## config.mk

```make
export PLATFORM = ihp-sg13g2
export DESIGN_NAME = cam_fb_scaler_reader
export DESIGN_NICKNAME = d
export VERILOG_FILES = /design/src/rtl/cam_fb_scaler_reader.sv
export SDC_FILE = /design/constraint.sdc
export NUM_CORES = 1
export LEC_CHECK = 0
export BUFFER_PORTS_ARGS = -buffer_cell sg13g2_buf_2
export CORE_UTILIZATION = 61
export CTS_CLUSTER_DIAMETER = 100
export DETAILED_ROUTE_END_ITERATION = 8
export PLACE_DENSITY = 0.83
export SYNTH_ARGS = -nofsm -noshare
export SYNTH_HDL_FRONTEND = slang
export SYNTH_SLANG_ARGS = --single-unit
```

## constraint.sdc

```tcl
create_clock -name clk -period 3.3 [get_ports clk]
set_input_delay 0.33 -clock clk [delete_from_list [all_inputs] [get_ports clk]]
set_output_delay 0.33 -clock clk [all_outputs]
set_load 0.05 [all_outputs]
```

## src/rtl/cam_fb_scaler_reader.sv

```systemverilog
// Frame-buffer read engine: walks the camera buffer for a window of the 640x480 display,
// with 1x/2x/4x pixel/line replication and a border colour outside the window.
`timescale 1ns/1ps
module cam_fb_scaler_reader #(
   parameter int             AW           = 17,
   parameter int             DW           = 8,
   parameter int             CAM_SCREEN_X = 320,
   parameter int             CAM_SCREEN_Y = 240,
   parameter logic [DW-1:0]  BORDER_COLOR = 8'h00
) (
   input  logic          clk,
   input  logic          rst,
   input  logic [1:0]    scale,
   input  logic [9:0]    off_x,
   input  logic [8:0]    off_y,
   input  logic          frame_start,
   input  logic          line_start,
   input  logic          pix_en,
   output logic [AW-1:0] mem_addr,
   input  logic [DW-1:0] mem_data,
   output logic [DW-1:0] pix_out,
   output logic          pix_valid,
   output logic          in_window
);

   localparam int            XW    = $clog2(CAM_SCREEN_X + 1);
   localparam int            YW    = $clog2(CAM_SCREEN_Y + 1);
   localparam logic [AW-1:0] FILL  = AW'(CAM_SCREEN_X * CAM_SCREEN_Y);
   localparam logic [AW-1:0] ROW   = AW'(CAM_SCREEN_X);
   localparam logic [11:0]   SRC_W = 12'(CAM_SCREEN_X);
   localparam logic [11:0]   SRC_H = 12'(CAM_SCREEN_Y);

   typedef struct packed {
      logic          armed;
      logic [1:0]    sh;
      logic [9:0]    off_x;
      logic [8:0]    off_y;
   } cfg_t;

   typedef struct packed {
      logic [9:0]    vx;
      logic [8:0]    vy;
      logic [XW-1:0] cx;
      logic [1:0]    subx;
      logic [YW-1:0] cy;
      logic [1:0]    suby;
      logic [AW-1:0] row_base;
   } pos_t;

   cfg_t          r_cfg, w_cfg;
   pos_t          r_pos, w_pos, w_nxt;
   logic [AW-1:0] r_mem_addr, w_mem_addr;
   logic          w_line_win, w_pix_win;
   logic          r_pv_d1, r_pv_d2, r_win_d1, r_win_d2;
   logic [DW-1:0] r_pix_out;
   logic          r_pix_valid, r_in_window;

   // Window edges are 12 bits wide so off + len*S never wraps; positions past the
   // display are simply never reached.
   function automatic logic in_span(input logic [11:0] pos, input logic [11:0] lo,
                                    input logic [11:0] len, input logic [1:0] sh);
      logic [11:0] hi;
      hi = lo + (len << sh);
      return (pos >= lo) && (pos < hi);
   endfunction

   function automatic logic [1:0] sub_max(input logic [1:0] sh);
      case (sh)
         2'd0:    return 2'd0;
         2'd1:    return 2'd1;
         default: return 2'd3;
      endcase
   endfunction

   always_comb begin
      // NOTE: every comb output gets a default first, so no path can infer a latch.
      w_cfg      = r_cfg;
      w_pos      = r_pos;
      w_line_win = r_cfg.armed &&
                   in_span(12'(r_pos.vy), 12'(r_cfg.off_y), SRC_H, r_cfg.sh);

      // Start events are applied first; a coincident pixel sees the new line/frame.
      if (frame_start) begin
         w_cfg.armed = 1'b1;
         w_cfg.sh    = (scale == 2'd3) ? 2'd0 : scale;
         w_cfg.off_x = off_x;
         w_cfg.off_y = off_y;
         w_pos       = '0;
      end else if (line_start && r_cfg.armed) begin
         if (w_line_win) begin
            if (r_pos.suby == sub_max(r_cfg.sh)) begin
               w_pos.suby     = 2'd0;
               w_pos.cy       = r_pos.cy + YW'(1);
               w_pos.row_base = r_pos.row_base + ROW;
            end else begin
               w_pos.suby = r_pos.suby + 2'd1;
            end
         end
         if (r_pos.vy != '1)
            w_pos.vy = r_pos.vy + 9'd1;
         w_pos.vx   = '0;
         w_pos.cx   = '0;
         w_pos.subx = '0;
      end

      w_pix_win = w_cfg.armed &&
                  in_span(12'(w_pos.vx), 12'(w_cfg.off_x), SRC_W, w_cfg.sh) &&
                  in_span(12'(w_pos.vy), 12'(w_cfg.off_y), SRC_H, w_cfg.sh);

      w_nxt      = w_pos;
      w_mem_addr = r_mem_addr;
      if (pix_en) begin
         if (w_pix_win) begin
            w_mem_addr = w_pos.row_base + AW'(w_pos.cx);
            if (w_pos.subx == sub_max(w_cfg.sh)) begin
               w_nxt.subx = 2'd0;
               w_nxt.cx   = w_pos.cx + XW'(1);
            end else begin
               w_nxt.subx = w_pos.subx + 2'd1;
            end
         end else begin
            w_mem_addr = FILL;
         end
         if (w_pos.vx != '1)
            w_nxt.vx = w_pos.vx + 10'd1;
      end
   end

   // NOTE: sequential state uses non-blocking assignments only, so every flop samples
   // pre-edge values regardless of process ordering.
   always_ff @(posedge clk or negedge rst) begin
      if (!rst) begin
         r_cfg       <= '0;
         r_pos       <= '0;
         r_mem_addr  <= '0;
         r_pv_d1     <= 1'b0;
         r_pv_d2     <= 1'b0;
         r_win_d1    <= 1'b0;
         r_win_d2    <= 1'b0;
         r_pix_out   <= '0;
         r_pix_valid <= 1'b0;
         r_in_window <= 1'b0;
      end else begin
         r_cfg       <= w_cfg;
         r_pos       <= w_nxt;
         r_mem_addr  <= w_mem_addr;
         r_pv_d1     <= pix_en;
         r_win_d1    <= pix_en & w_pix_win;
         r_pv_d2     <= r_pv_d1;
         r_win_d2    <= r_win_d1;
         r_pix_valid <= r_pv_d2;
         if (r_pv_d2) begin
            r_pix_out   <= r_win_d2 ? mem_data : BORDER_COLOR;
            r_in_window <= r_win_d2;
         end
      end
   end

   assign mem_addr  = r_mem_addr;
   assign pix_out   = r_pix_out;
   assign pix_valid = r_pix_valid;
   assign in_window = r_in_window;

endmodule
```

==> results of run 1 <==
-- layer usage --
metal,global-route usage,part of all wire,routed length (um)
Metal2,0.273,0.55,13300
Metal5,0,0.00041,10
Metal4,0.00261,0.047,1140
Metal3,0.142,0.40,9780
-- per-stage QoR --
step	hold slack [ns]	setup slack, ns	cells	util
floorplan	0.184	1.06	903	-
global placement	0.184	0.633	945	0.624
detailed placement	0.184	0.546	945	0.624
CTS	0.174	0.518	972	0.662
global route	0.168	0.255	972	0.662
finish	0.189	0.481	972	0.662
-- flip-flops by register name, summed over array words and instances, names as in the netlist --
signal     flops
in_window      1
mem_addr      17
pix_out        8
pix_valid      1
r_cfg         22
r_pos         49
r_pv_d1        1
r_pv_d2        1
r_win_d1       1
r_win_d2       1
-- worst min path at each step --
stage | startpoint | to | slack (ns) | depth (start not counted)
finish | pix_en | r_pv_d1 | 0.19 | 1
global route | pix_en | r_pv_d1 | 0.17 | 1
CTS | pix_en | r_pv_d1 | 0.17 | 1
detailed placement | r_pv_d1 | r_pv_d2 | 0.18 | 0
global placement | r_pv_d1 | r_pv_d2 | 0.18 | 0
floorplan | r_pv_d1 | r_pv_d2 | 0.18 | 0
-- power breakdown --
| part | internal (mW) | switching, mW |
|---|---|---|
| combinational | 0.109 | 0.172 |
| sequential | 1.69 | 0.0208 |
| clock | 0.734 | 0.363 |
| total | 2.53 | 0.557 |
-- cell usage after synthesis, types with 27 or more instances --
cell and number:
a21oi_1 56, a22oi_1 27, buf_1 44, dfrbpq_1 102
inv_1 66, nand2_1 76, nand2b_1 31, nand3_1 37
nor2_1 65, nor2b_1 33, o21ai_1 100, xnor2_1 35
-- area by class of cell --
| class | instances | area, um2 |
|---|---|---|
| fill | 1049 | 7030 |
| timing repair buffer | 122 | 996 |
| clock inverter | 10 | 54.4 |
| multi-input combinational | 652 | 6620 |
| inverter | 69 | 381 |
| clock buffer | 17 | 749 |
| sequential | 102 | 5000 |
-- cell families (layout without fill, tap and decap cells) --
group | Yosys count | after routing
buffers and inverters | 149 | 218
DFF | 102 | 102
AOI/OAI and AO/OA | 224 | 224
muxes | 23 | 23
xor gates and xnor gates | 48 | 48
and+or+nand+nor | 357 | 357
-- worst max-delay path, cell delays in order, from the launching register on --
cell and delay (ns):
dfrbpq_1 0.31, buf_1 0.21, nor2_1 0.12, mux2_1 0.14, a22oi_1 0.13, and4_1 0.18
a221oi_1 0.09, o21ai_1 0.36, nand4_1 0.39, nor2_1 0.23, nand3_1 0.16, mux2_1 0.18
xnor2_1 0.11, a22oi_1 0.08
==> flow_metrics.py, run 1 <==
metrics = {
    "power": {
        "p_leak_nw": 513,
        "vdd.ir_drop.worst_mv": 4.44,
        "powerDensity_nw_per_um2": 224,
        "power_mw": 3.09,
    },
    "finish": {
        "final_area_um2": 13800,
        "mostFrequentLayoutCell": "dfrbpq_1",
        "areaGrowthSynthToFinish_pct": 7.15,
        "layout.nets": 998,
        "antennaDiodeCount": 0,
        "mostFrequentLayoutCells": "dfrbpq_1 (102), o21ai_1 (100), inv_1 (76), nand2_1 (76), nor2_1 (65)",
        "drive_gt1_frac": 0.0988,
    },
    "die": {
        "rows": 38,
        "die-area_um2": 32500,
        "die_h_um": 180,
        "fp.coreArea_um2": 20800,
        "initial_core_util": 0.618,
        "well_tap_count": 0,
        "ios": 61,
        "die_w_um": 180,
    },
    "logic_synthesis": {
        "synth-xor-area-share": 0.0541,
        "synth_area_um2": 12900,
        "muxShareOfSynthArea": 0.0324,
        "yosysTopAreaCellShare": 0.388,
        "synth_nets": 937,
        "yosys_warnings": 1,
        "synth_compound_gate_area_share": 0.177,
        "synth_comb_area_leader": "simple AND/OR/NAND/NOR gates",
        "synth-simple-area-share": 0.250,
        "syn_avg_cell_area_um2": 14.3,
        "synthTopCellsByArea": "dfrbpq_1 (39%), o21ai_1 (7.0%), nand2_1 (4.3%)",
        "synth_area_leader_cell": "dfrbpq_1",
        "ys.flop_type": "dfrbpq_1",
        "syn-instance-count": 903,
        "yosysSeqAreaShare": 0.388,
        "netlist-cell-type-count": 37,
        "ys_seq_elements": 102,
    },
    "place": {
        "hpwl_mm": 18.9,
        "port-buffer-count": 60,
        "globalplace.congestion": 0.496,
        "dpl_cell_area_um2": 13000,
    },
    "flow_run": {
        "maxCapViolations": 0,
    },
    "sta": {
        "maxSlewHeadroom": 0.833,
        "setup_viol_count_final": 0,
        "worstMarginPinSlew_ns": 0.418,
        "period_needed_ns": 2.82,
        "fin_tns_setup_ns": 0,
        "drv_slew": 0,
        "fin_skew_ns": 0.00528,
        "finalHoldViolations": 0,
        "rsz0062_at_grt": "false",
        "period_share": 0.854,
        "fmax_mhz": 355,
        "fanout_violations": 1,
    },
    "worst_setup_path": {
        "crit_path_max_fanout": 8,
        "r2r-end": "mem_addr[16]",
        "end_kind": "register",
        "reg2reg_depth": 13,
        "worstPathRequired_ns": 3.46,
        "timing.rr.start": "r_cfg[19]",
        "worstSetupPathType": "reg -> reg",
        "cp_data_arrival_time_ns": 2.98,
        "r2r_slack_ns": 0.48,
        "cp-startpoint": "r_cfg[19]",
        "crit_path_start_kind": "register",
        "crit_end": "mem_addr[16]",
    },
    "clocking": {
        "ctsResizeCount": 0,
        "path_clk_slew_ns": 0.03,
        "hold_buffers": 0,
        "clock_path_buffers": 2,
        "cts-root-buf": "buf_8",
        "clock-sinks": 102,
        "clk_latency_ns": 0.29,
        "cts_buffers": 17,
        "cts_max_level": 4,
        "cts_tree": "done",
        "cts_setup_buffers": 0,
    },
    "outcome": {
        "status": "finished with violations",
        "violations": "max-fanout violations",
    },
    "route": {
        "drc": 0,
        "drt-initial-drc-count": 488,
        "vias": 6446,
        "wl_per_cell_um": 24.9,
        "vias_per_cell": 6.63,
        "wl_mm": 24.2,
        "ant_nets": 0,
        "firstDrtPassIters": 5,
    },
    "grt": {
        "grt_antenna_before_repair": 0,
        "grt-ovfl-total": 0,
        "grt_start_max_net_pins": 17,
        "grt_pass1_wl_mm": 39.6,
        "grt_usage": 0.100,
        "grt_pass1_vias": 6301,
    },
    "hold_path": {
        "hold_path.class": "in -> reg",
    },
}
No activity file was read; power rests on OpenSTA's default activity.
==> inputs of run 2 (changes only) <==
--- a/config.mk
+++ b/config.mk
@@ -5,11 +5,12 @@
 export SDC_FILE = /design/constraint.sdc
 export NUM_CORES = 1
 export LEC_CHECK = 0
+export ABC_AREA = 1
 export BUFFER_PORTS_ARGS = -buffer_cell sg13g2_buf_2
 export CORE_UTILIZATION = 61
 export CTS_CLUSTER_DIAMETER = 100
 export DETAILED_ROUTE_END_ITERATION = 8
-export PLACE_DENSITY = 0.83
+export PLACE_DENSITY = 0.85
 export SYNTH_ARGS = -nofsm -noshare
 export SYNTH_HDL_FRONTEND = slang
 export SYNTH_SLANG_ARGS = --single-unit
==> constraint.sdc (replaced) <==
create_clock -name clk -period 3.54 [get_ports clk]
set_input_delay 0.354 -clock clk [delete_from_list [all_inputs] [get_ports clk]]
set_output_delay 0.354 -clock clk [all_outputs]
set_load 0.05 [all_outputs]
==> flow_metrics.py, run 2 <==
metrics = {
    "outcome": {
        "status": "finished with violations",
        "violations": "max-fanout violations",
    },
    "finish": {
        "antennaDiodeCount": 0,
        "mostFrequentLayoutCells": "nand2_1 (138), inv_1 (133), dfrbpq_1 (102)",
        "final_area_um2": 11600,
        "regMostFlops": "r_pos",
        "largest_reg_flops": 49,
        "mostFrequentLayoutCell": "nand2_1",
        "drive_gt1_frac": 0.138,
        "layout.nets": 888,
        "areaGrowthSynthToFinish_pct": 9.69,
    },
    "logic_synthesis": {
        "yosysTopAreaCellShare": 0.471,
        "synth_area_leader_cell": "dfrbpq_1",
        "yosysSeqAreaShare": 0.471,
        "muxShareOfSynthArea": 0.00513,
        "yosysMostFrequentCell": "nand2_1",
        "synth_comb_area_leader": "simple AND/OR/NAND/NOR gates",
        "netlist-cell-type-count": 32,
        "syn_avg_cell_area_um2": 14.0,
        "synth-xor-area-share": 0.0574,
        "ys_seq_elements": 102,
        "yosys_warnings": 1,
        "syn-instance-count": 758,
        "ys.flop_type": "dfrbpq_1",
        "synth_nets": 792,
        "synthTopCellsByArea": "dfrbpq_1 (47%), nand2_1 (9.4%), inv_1 (6.3%)",
        "synthTopCellsByCount": "nand2_1 (138), inv_1 (123), dfrbpq_1 (102)",
        "synth_compound_gate_area_share": 0.122,
        "synth-simple-area-share": 0.257,
        "synth_area_um2": 10600,
    },
    "hold_path": {
        "hold_start": "pix_en",
        "hold_end": "r_pv_d1",
        "hold_path_depth": 1,
        "hold_path.class": "in -> reg",
    },
    "route": {
        "vias": 5236,
        "ant_nets": 0,
        "vias_per_cell": 6.07,
        "drc": 0,
        "wl_per_cell_um": 21.5,
        "firstDrtPassIters": 4,
        "drt-initial-drc-count": 371,
        "wl_mm": 18.5,
    },
    "clocking": {
        "cts_buffers": 17,
        "ctsResizeCount": 0,
        "clk_latency_ns": 0.34,
        "cts_max_level": 4,
        "cts_tree": "done",
        "clock_path_buffers": 2,
        "path_clk_slew_ns": 0.04,
        "cts_setup_buffers": 0,
        "hold_buffers": 0,
        "clock-sinks": 102,
        "cts-root-buf": "buf_4",
    },
    "worst_setup_path": {
        "crit_path_start_kind": "register",
        "worstSetupPathType": "reg -> reg",
        "cp_data_arrival_time_ns": 3.15,
        "r2r_slack_ns": 0.62,
        "r2r-end": "mem_addr[16]",
        "crit_path_max_fanout": 7,
        "reg2reg_depth": 24,
        "worstPathRequired_ns": 3.77,
        "timing.rr.start": "r_cfg[20]",
        "end_kind": "register",
    },
    "grt": {
        "grt_start_max_net_pins": 17,
        "grt_pass1_vias": 5099,
        "grt-ovfl-total": 0,
        "grt_antenna_before_repair": 0,
        "grt_pass1_wl_mm": 30.5,
        "grt_usage": 0.0915,
    },
    "sta": {
        "period_share": 0.826,
        "setup_viol_count_final": 0,
        "period_needed_ns": 2.92,
        "fmax_mhz": 342,
        "fanout_violations": 1,
        "rsz0062_at_grt": "false",
        "maxSlewHeadroom": 0.898,
        "drv_slew": 0,
        "fin_tns_setup_ns": 0,
        "finalHoldViolations": 0,
        "final.setup.worst_slack_ns": 0.615,
        "worstMarginPinSlew_ns": 0.255,
        "fin_skew_ns": 0.00395,
    },
    "power": {
        "power_mw": 2.41,
        "p_leak_nw": 395,
        "vdd.ir_drop.worst_mv": 2.54,
        "powerDensity_nw_per_um2": 207,
    },
    "place": {
        "globalplace.congestion": 0.524,
        "dp_slack_ns": 0.534,
        "dpl_cell_area_um2": 11200,
        "hpwl_mm": 14.7,
        "port-buffer-count": 60,
    },
    "die": {
        "initial_core_util": 0.628,
        "well_tap_count": 0,
        "die_h_um": 167,
        "fp.coreArea_um2": 16900,
        "ios": 61,
        "rows": 34,
        "die-area_um2": 27900,
        "die_w_um": 167,
    },
    "flow_run": {
        "maxCapViolations": 0,
    },
}
==> run 2: routing by layer <==
metal | GRT usage | up-vias | wire (um)
Metal5 | 0 | - | 0
Metal4 | 0.00393 | 0 | 837
Metal3 | 0.138 | 165 | 7910
Metal2 | 0.236 | 2406 | 9760
Metal1 | - | 2665 | -
==> run 2: cell families (layout without fill, tap and decap cells) <==
logic type | Yosys count | in the layout
AO/OA/AOI/OAI | 133 | 133
XOR/XNOR | 42 | 42
buffers and inverters | 148 | 252
flip-flops | 102 | 102
multiplexers | 3 | 3
AND/OR/NAND/NOR | 330 | 330
==> run 2: worst max-delay path: stages, from the launching register on <==
cell and delay (ns):
dfrbpq_1 0.28, nor2_2 0.19, a22oi_1 0.19, o21ai_1 0.22, xor2_1 0.18, a22oi_1 0.08, nand2_1 0.07, nand2_2 0.07
nand2_2 0.03, nand4_1 0.21, inv_2 0.08, nand2_1 0.10, nand2_1 0.07, nand2_1 0.06, nand2_1 0.06, nand2_2 0.08
nand2_2 0.05, nand2_2 0.06, nand2_2 0.06, nand4_1 0.19, nor3_2 0.19, nand2_2 0.09, nand2_1 0.04, nor2b_1 0.11
nor2b_2 0.04
==> run 2: final cells by class <==
| class | instances | area, um2 |
|---|---|---|
| fill | 799 | 5260 |
| sequential | 102 | 5000 |
| multi-input combinational | 508 | 4680 |
| timing repair buffer | 95 | 798 |
| inverter | 130 | 720 |
| clock buffer | 17 | 392 |
| clock inverter | 10 | 54.4 |
==> run 2: worst max-delay path by stage <==
| stage | cells after the start | slack [ns] | from | end |
|---|---|---|---|---|
| finish | 24 | 0.62 | r_cfg[20] | mem_addr[16] |
| CTS | 21 | 0.64 | r_cfg[20] | mem_addr[16] |
| floorplan | 25 | 1.08 | frame_start | r_pos[37] |
| global route | 22 | 0.32 | r_cfg[20] | mem_addr[16] |
| global placement | 27 | 0.63 | line_start | mem_addr[16] |
| detailed placement | 24 | 0.53 | line_start | r_pos[37] |
==> run 2: power breakdown <==
group / internal (mW) / total [mW] / switching, mW
sequential: 1.57 / 1.58 / 0.0126
clock: 0.350 / 0.638 / 0.288
combinational: 0.0722 / 0.187 / 0.115
==> run 2: through the flow <==
step            util  hold slack (ns)  std cells
2_1_floorplan      -            0.184        758
3_3_place_gp   0.663            0.185        835
3_5_place_dp   0.663            0.190        835
4_1_cts        0.689            0.146        862
5_1_grt        0.689            0.123        862
6_report       0.689            0.157        862
==> inputs of run 3 (changes only) <==
--- a/config.mk
+++ b/config.mk
@@ -7,10 +7,10 @@
 export LEC_CHECK = 0
 export ABC_AREA = 1
 export BUFFER_PORTS_ARGS = -buffer_cell sg13g2_buf_2
-export CORE_UTILIZATION = 61
+export CORE_UTILIZATION = 60
 export CTS_CLUSTER_DIAMETER = 100
 export DETAILED_ROUTE_END_ITERATION = 8
-export PLACE_DENSITY = 0.85
+export PLACE_DENSITY = 0.84
 export SYNTH_ARGS = -nofsm -noshare
 export SYNTH_HDL_FRONTEND = slang
 export SYNTH_SLANG_ARGS = --single-unit
==> constraint.sdc (replaced) <==
create_clock -name clk -period 2.8 [get_ports clk]
set_input_delay 0.28 -clock clk [delete_from_list [all_inputs] [get_ports clk]]
set_output_delay 0.28 -clock clk [all_outputs]
set_load 0.05 [all_outputs]
==> flow_metrics.py, run 3 (synthesized netlist as in run 2, its figures left out) <==
metrics = {
    "outcome": {
        "status": "finished with violations",
        "violations": "max-fanout violations",
    },
    "route": {
        "metal4_length_mm": 1.05,
        "drt-initial-drc-count": 395,
        "wl_metal2_mm": 10.6,
        "vias": 5265,
        "ant_nets": 0,
        "firstDrtPassIters": 5,
        "vias_per_cell": 5.91,
        "wl_mm": 19.6,
        "maxUsedRoutingLayer": "Metal5",
        "drc": 0,
        "wl_metal3_mm": 7.97,
        "wl_per_cell_um": 22.0,
    },
    "sta": {
        "period_needed_ns": 2.66,
        "fmax_mhz": 376,
        "drv_slew": 0,
        "period_share": 0.950,
        "fin_tns_setup_ns": 0,
        "worstMarginPinSlew_ns": 0.263,
        "finalHoldViolations": 0,
        "setup_viol_count_final": 0,
        "final.setup.worst_slack_ns": 0.139,
        "fanout_violations": 1,
        "fin_skew_ns": 0.00867,
        "maxSlewHeadroom": 0.895,
    },
    "worst_setup_path": {
        "slowest_stage": "dfrbpq_2",
        "reg2reg_depth": 29,
        "crit_path_max_fanout": 4,
        "critPathMostFrequentCell": "nand2_1",
        "critPathMaxStageDelay_ns": 0.21,
        "cp-startpoint": "r_cfg[19]",
        "cp_data_arrival_time_ns": 2.89,
        "worstPathRequired_ns": 3.03,
        "timing.rr.start": "r_cfg[19]",
        "crit_end": "mem_addr[16]",
        "r2r_slack_ns": 0.14,
        "end_kind": "register",
        "worstSetupPathType": "reg -> reg",
        "crit_path_start_kind": "register",
        "r2r-end": "mem_addr[16]",
    },
    "place": {
        "port-buffer-count": 60,
        "dp_slack_ns": -0.0995,
        "globalplace.congestion": 0.484,
        "hpwl_mm": 15.2,
    },
    "grt": {
        "grt_usage": 0.0943,
        "grt_pass1_vias": 5202,
        "grt_pass1_wl_mm": 31.8,
        "grt_antenna_before_repair": 0,
        "grt-ovfl-total": 0,
        "grt_start_max_net_pins": 17,
    },
    "power": {
        "vdd.ir_drop.worst_mv": 2.87,
        "power_switching_mw": 0.528,
        "netSwitchingFraction": 0.173,
        "seq_power_share": 0.655,
        "clockPowerShare": 0.264,
        "p_int_mw": 2.52,
        "p_comb_frac": 0.081,
        "p_leak_nw": 381,
        "powerDensity_nw_per_um2": 256,
        "power_mw": 3.05,
    },
    "die": {
        "initial_core_util": 0.624,
        "rows": 34,
        "die_h_um": 168,
        "ios": 61,
        "die_w_um": 168,
        "fp.coreArea_um2": 17000,
        "well_tap_count": 0,
        "die-area_um2": 28200,
    },
    "finish": {
        "num-fill-cells": 825,
        "antennaDiodeCount": 0,
        "areaGrowthSynthToFinish_pct": 12.3,
        "mostFrequentLayoutCell": "nand2_1",
        "largest_reg_flops": 49,
        "regMostFlops": "r_pos",
        "mostFrequentLayoutCells": "nand2_1 (132), inv_1 (130), dfrbpq_1 (98)",
        "layout.nets": 917,
        "drive_gt1_frac": 0.158,
    },
    "clocking": {
        "cts-root-buf": "buf_4",
        "path_clk_slew_ns": 0.04,
        "cts_buffers": 17,
        "clock_path_buffers": 2,
        "clock-sinks": 102,
        "hold_buffers": 0,
        "cts_tree": "done",
        "clk_latency_ns": 0.34,
        "cts_max_level": 4,
    },
    "hold_path": {
        "hold_start": "pix_en",
        "hold_path.class": "in -> reg",
    },
    "flow_run": {
        "maxCapViolations": 0,
    },
}
## run 3: cell count changes in the layout (fill, tap and decap cells not counted), moves of 3 or more
cell,previous run,this run
nand2_1,138,132
buf_1,35,60
nor2_1,78,75
inv_2,7,10
nor2_2,6,9
buf_2,60,63
nand2_2,12,18
inv_1,133,130
dfrbpq_1,102,98
dfrbpq_2,0,4
## run 3: worst min path at each step
stage | cells past startpoint | endpoint
finish | 1 | r_pv_d1
global route | 1 | r_pv_d1
CTS | 1 | r_pv_d1
detailed placement | 0 | r_pv_d2
global placement | 0 | r_pv_d2
floorplan | 0 | r_pv_d2
## run 3: layout make-up
cell class | instances | area [um2] | share of cell area
Inverter | 130 | 726 | 0.0609
Clock buffer | 17 | 392 | 0.0329
Sequential cell | 102 | 5000 | 0.420
Multi-Input combinational cell | 508 | 4730 | 0.396
Timing Repair Buffer | 124 | 1020 | 0.0857
Clock inverter | 10 | 54.4 | 0.00456
## run 3: metrics by stage
step	hold WS (ns)	utilization	instance area [um2]	instances
6_report	0.0997	0.700	11900	891
5_1_grt	0.0651	0.700	11900	891
4_1_cts	0.0744	0.689	11700	872
3_5_place_dp	0.186	0.661	11300	842
3_3_place_gp	0.184	0.661	11300	842
2_1_floorplan	0.184	-	10600	758
## run 3: power by group through the flow
stage                     logic [mW]  registers [mW]  clock network [mW]
after detailed placement       0.236            2.02                   0
after global placement         0.226            2.02                   0
after CTS                      0.240            2.00               0.820
final                          0.247            2.00               0.805
after global routing           0.277            2.00               0.875
after floorplan                0.166            2.02                   0
## run 3: metal layers
metal / up-vias / global-route usage
Metal4: 2 / 0.00404
Metal1: 2731 / -
Metal3: 184 / 0.138
Metal2: 2348 / 0.248
Metal5: - / 0
## run 3: worst max-delay path, delay by kind of cell (launching register included)
kind | cells | cell delay [ns]
flip-flops | 1 | 0.21
buffers and inverters | 3 | 0.24
AND/OR/NAND/NOR | 23 | 1.80
AO/OA/AOI/OAI | 2 | 0.16
XOR/XNOR | 1 | 0.13
## run 3: what timing repair did
| action | in CTS | in global routing |
|---|---|---|
| setup buffers | 3 | 19 |
| pin swaps | 3 | 16 |
| endpoints found under the setup margin | 3 | 7 |
| resized for setup | 0 | 18 |
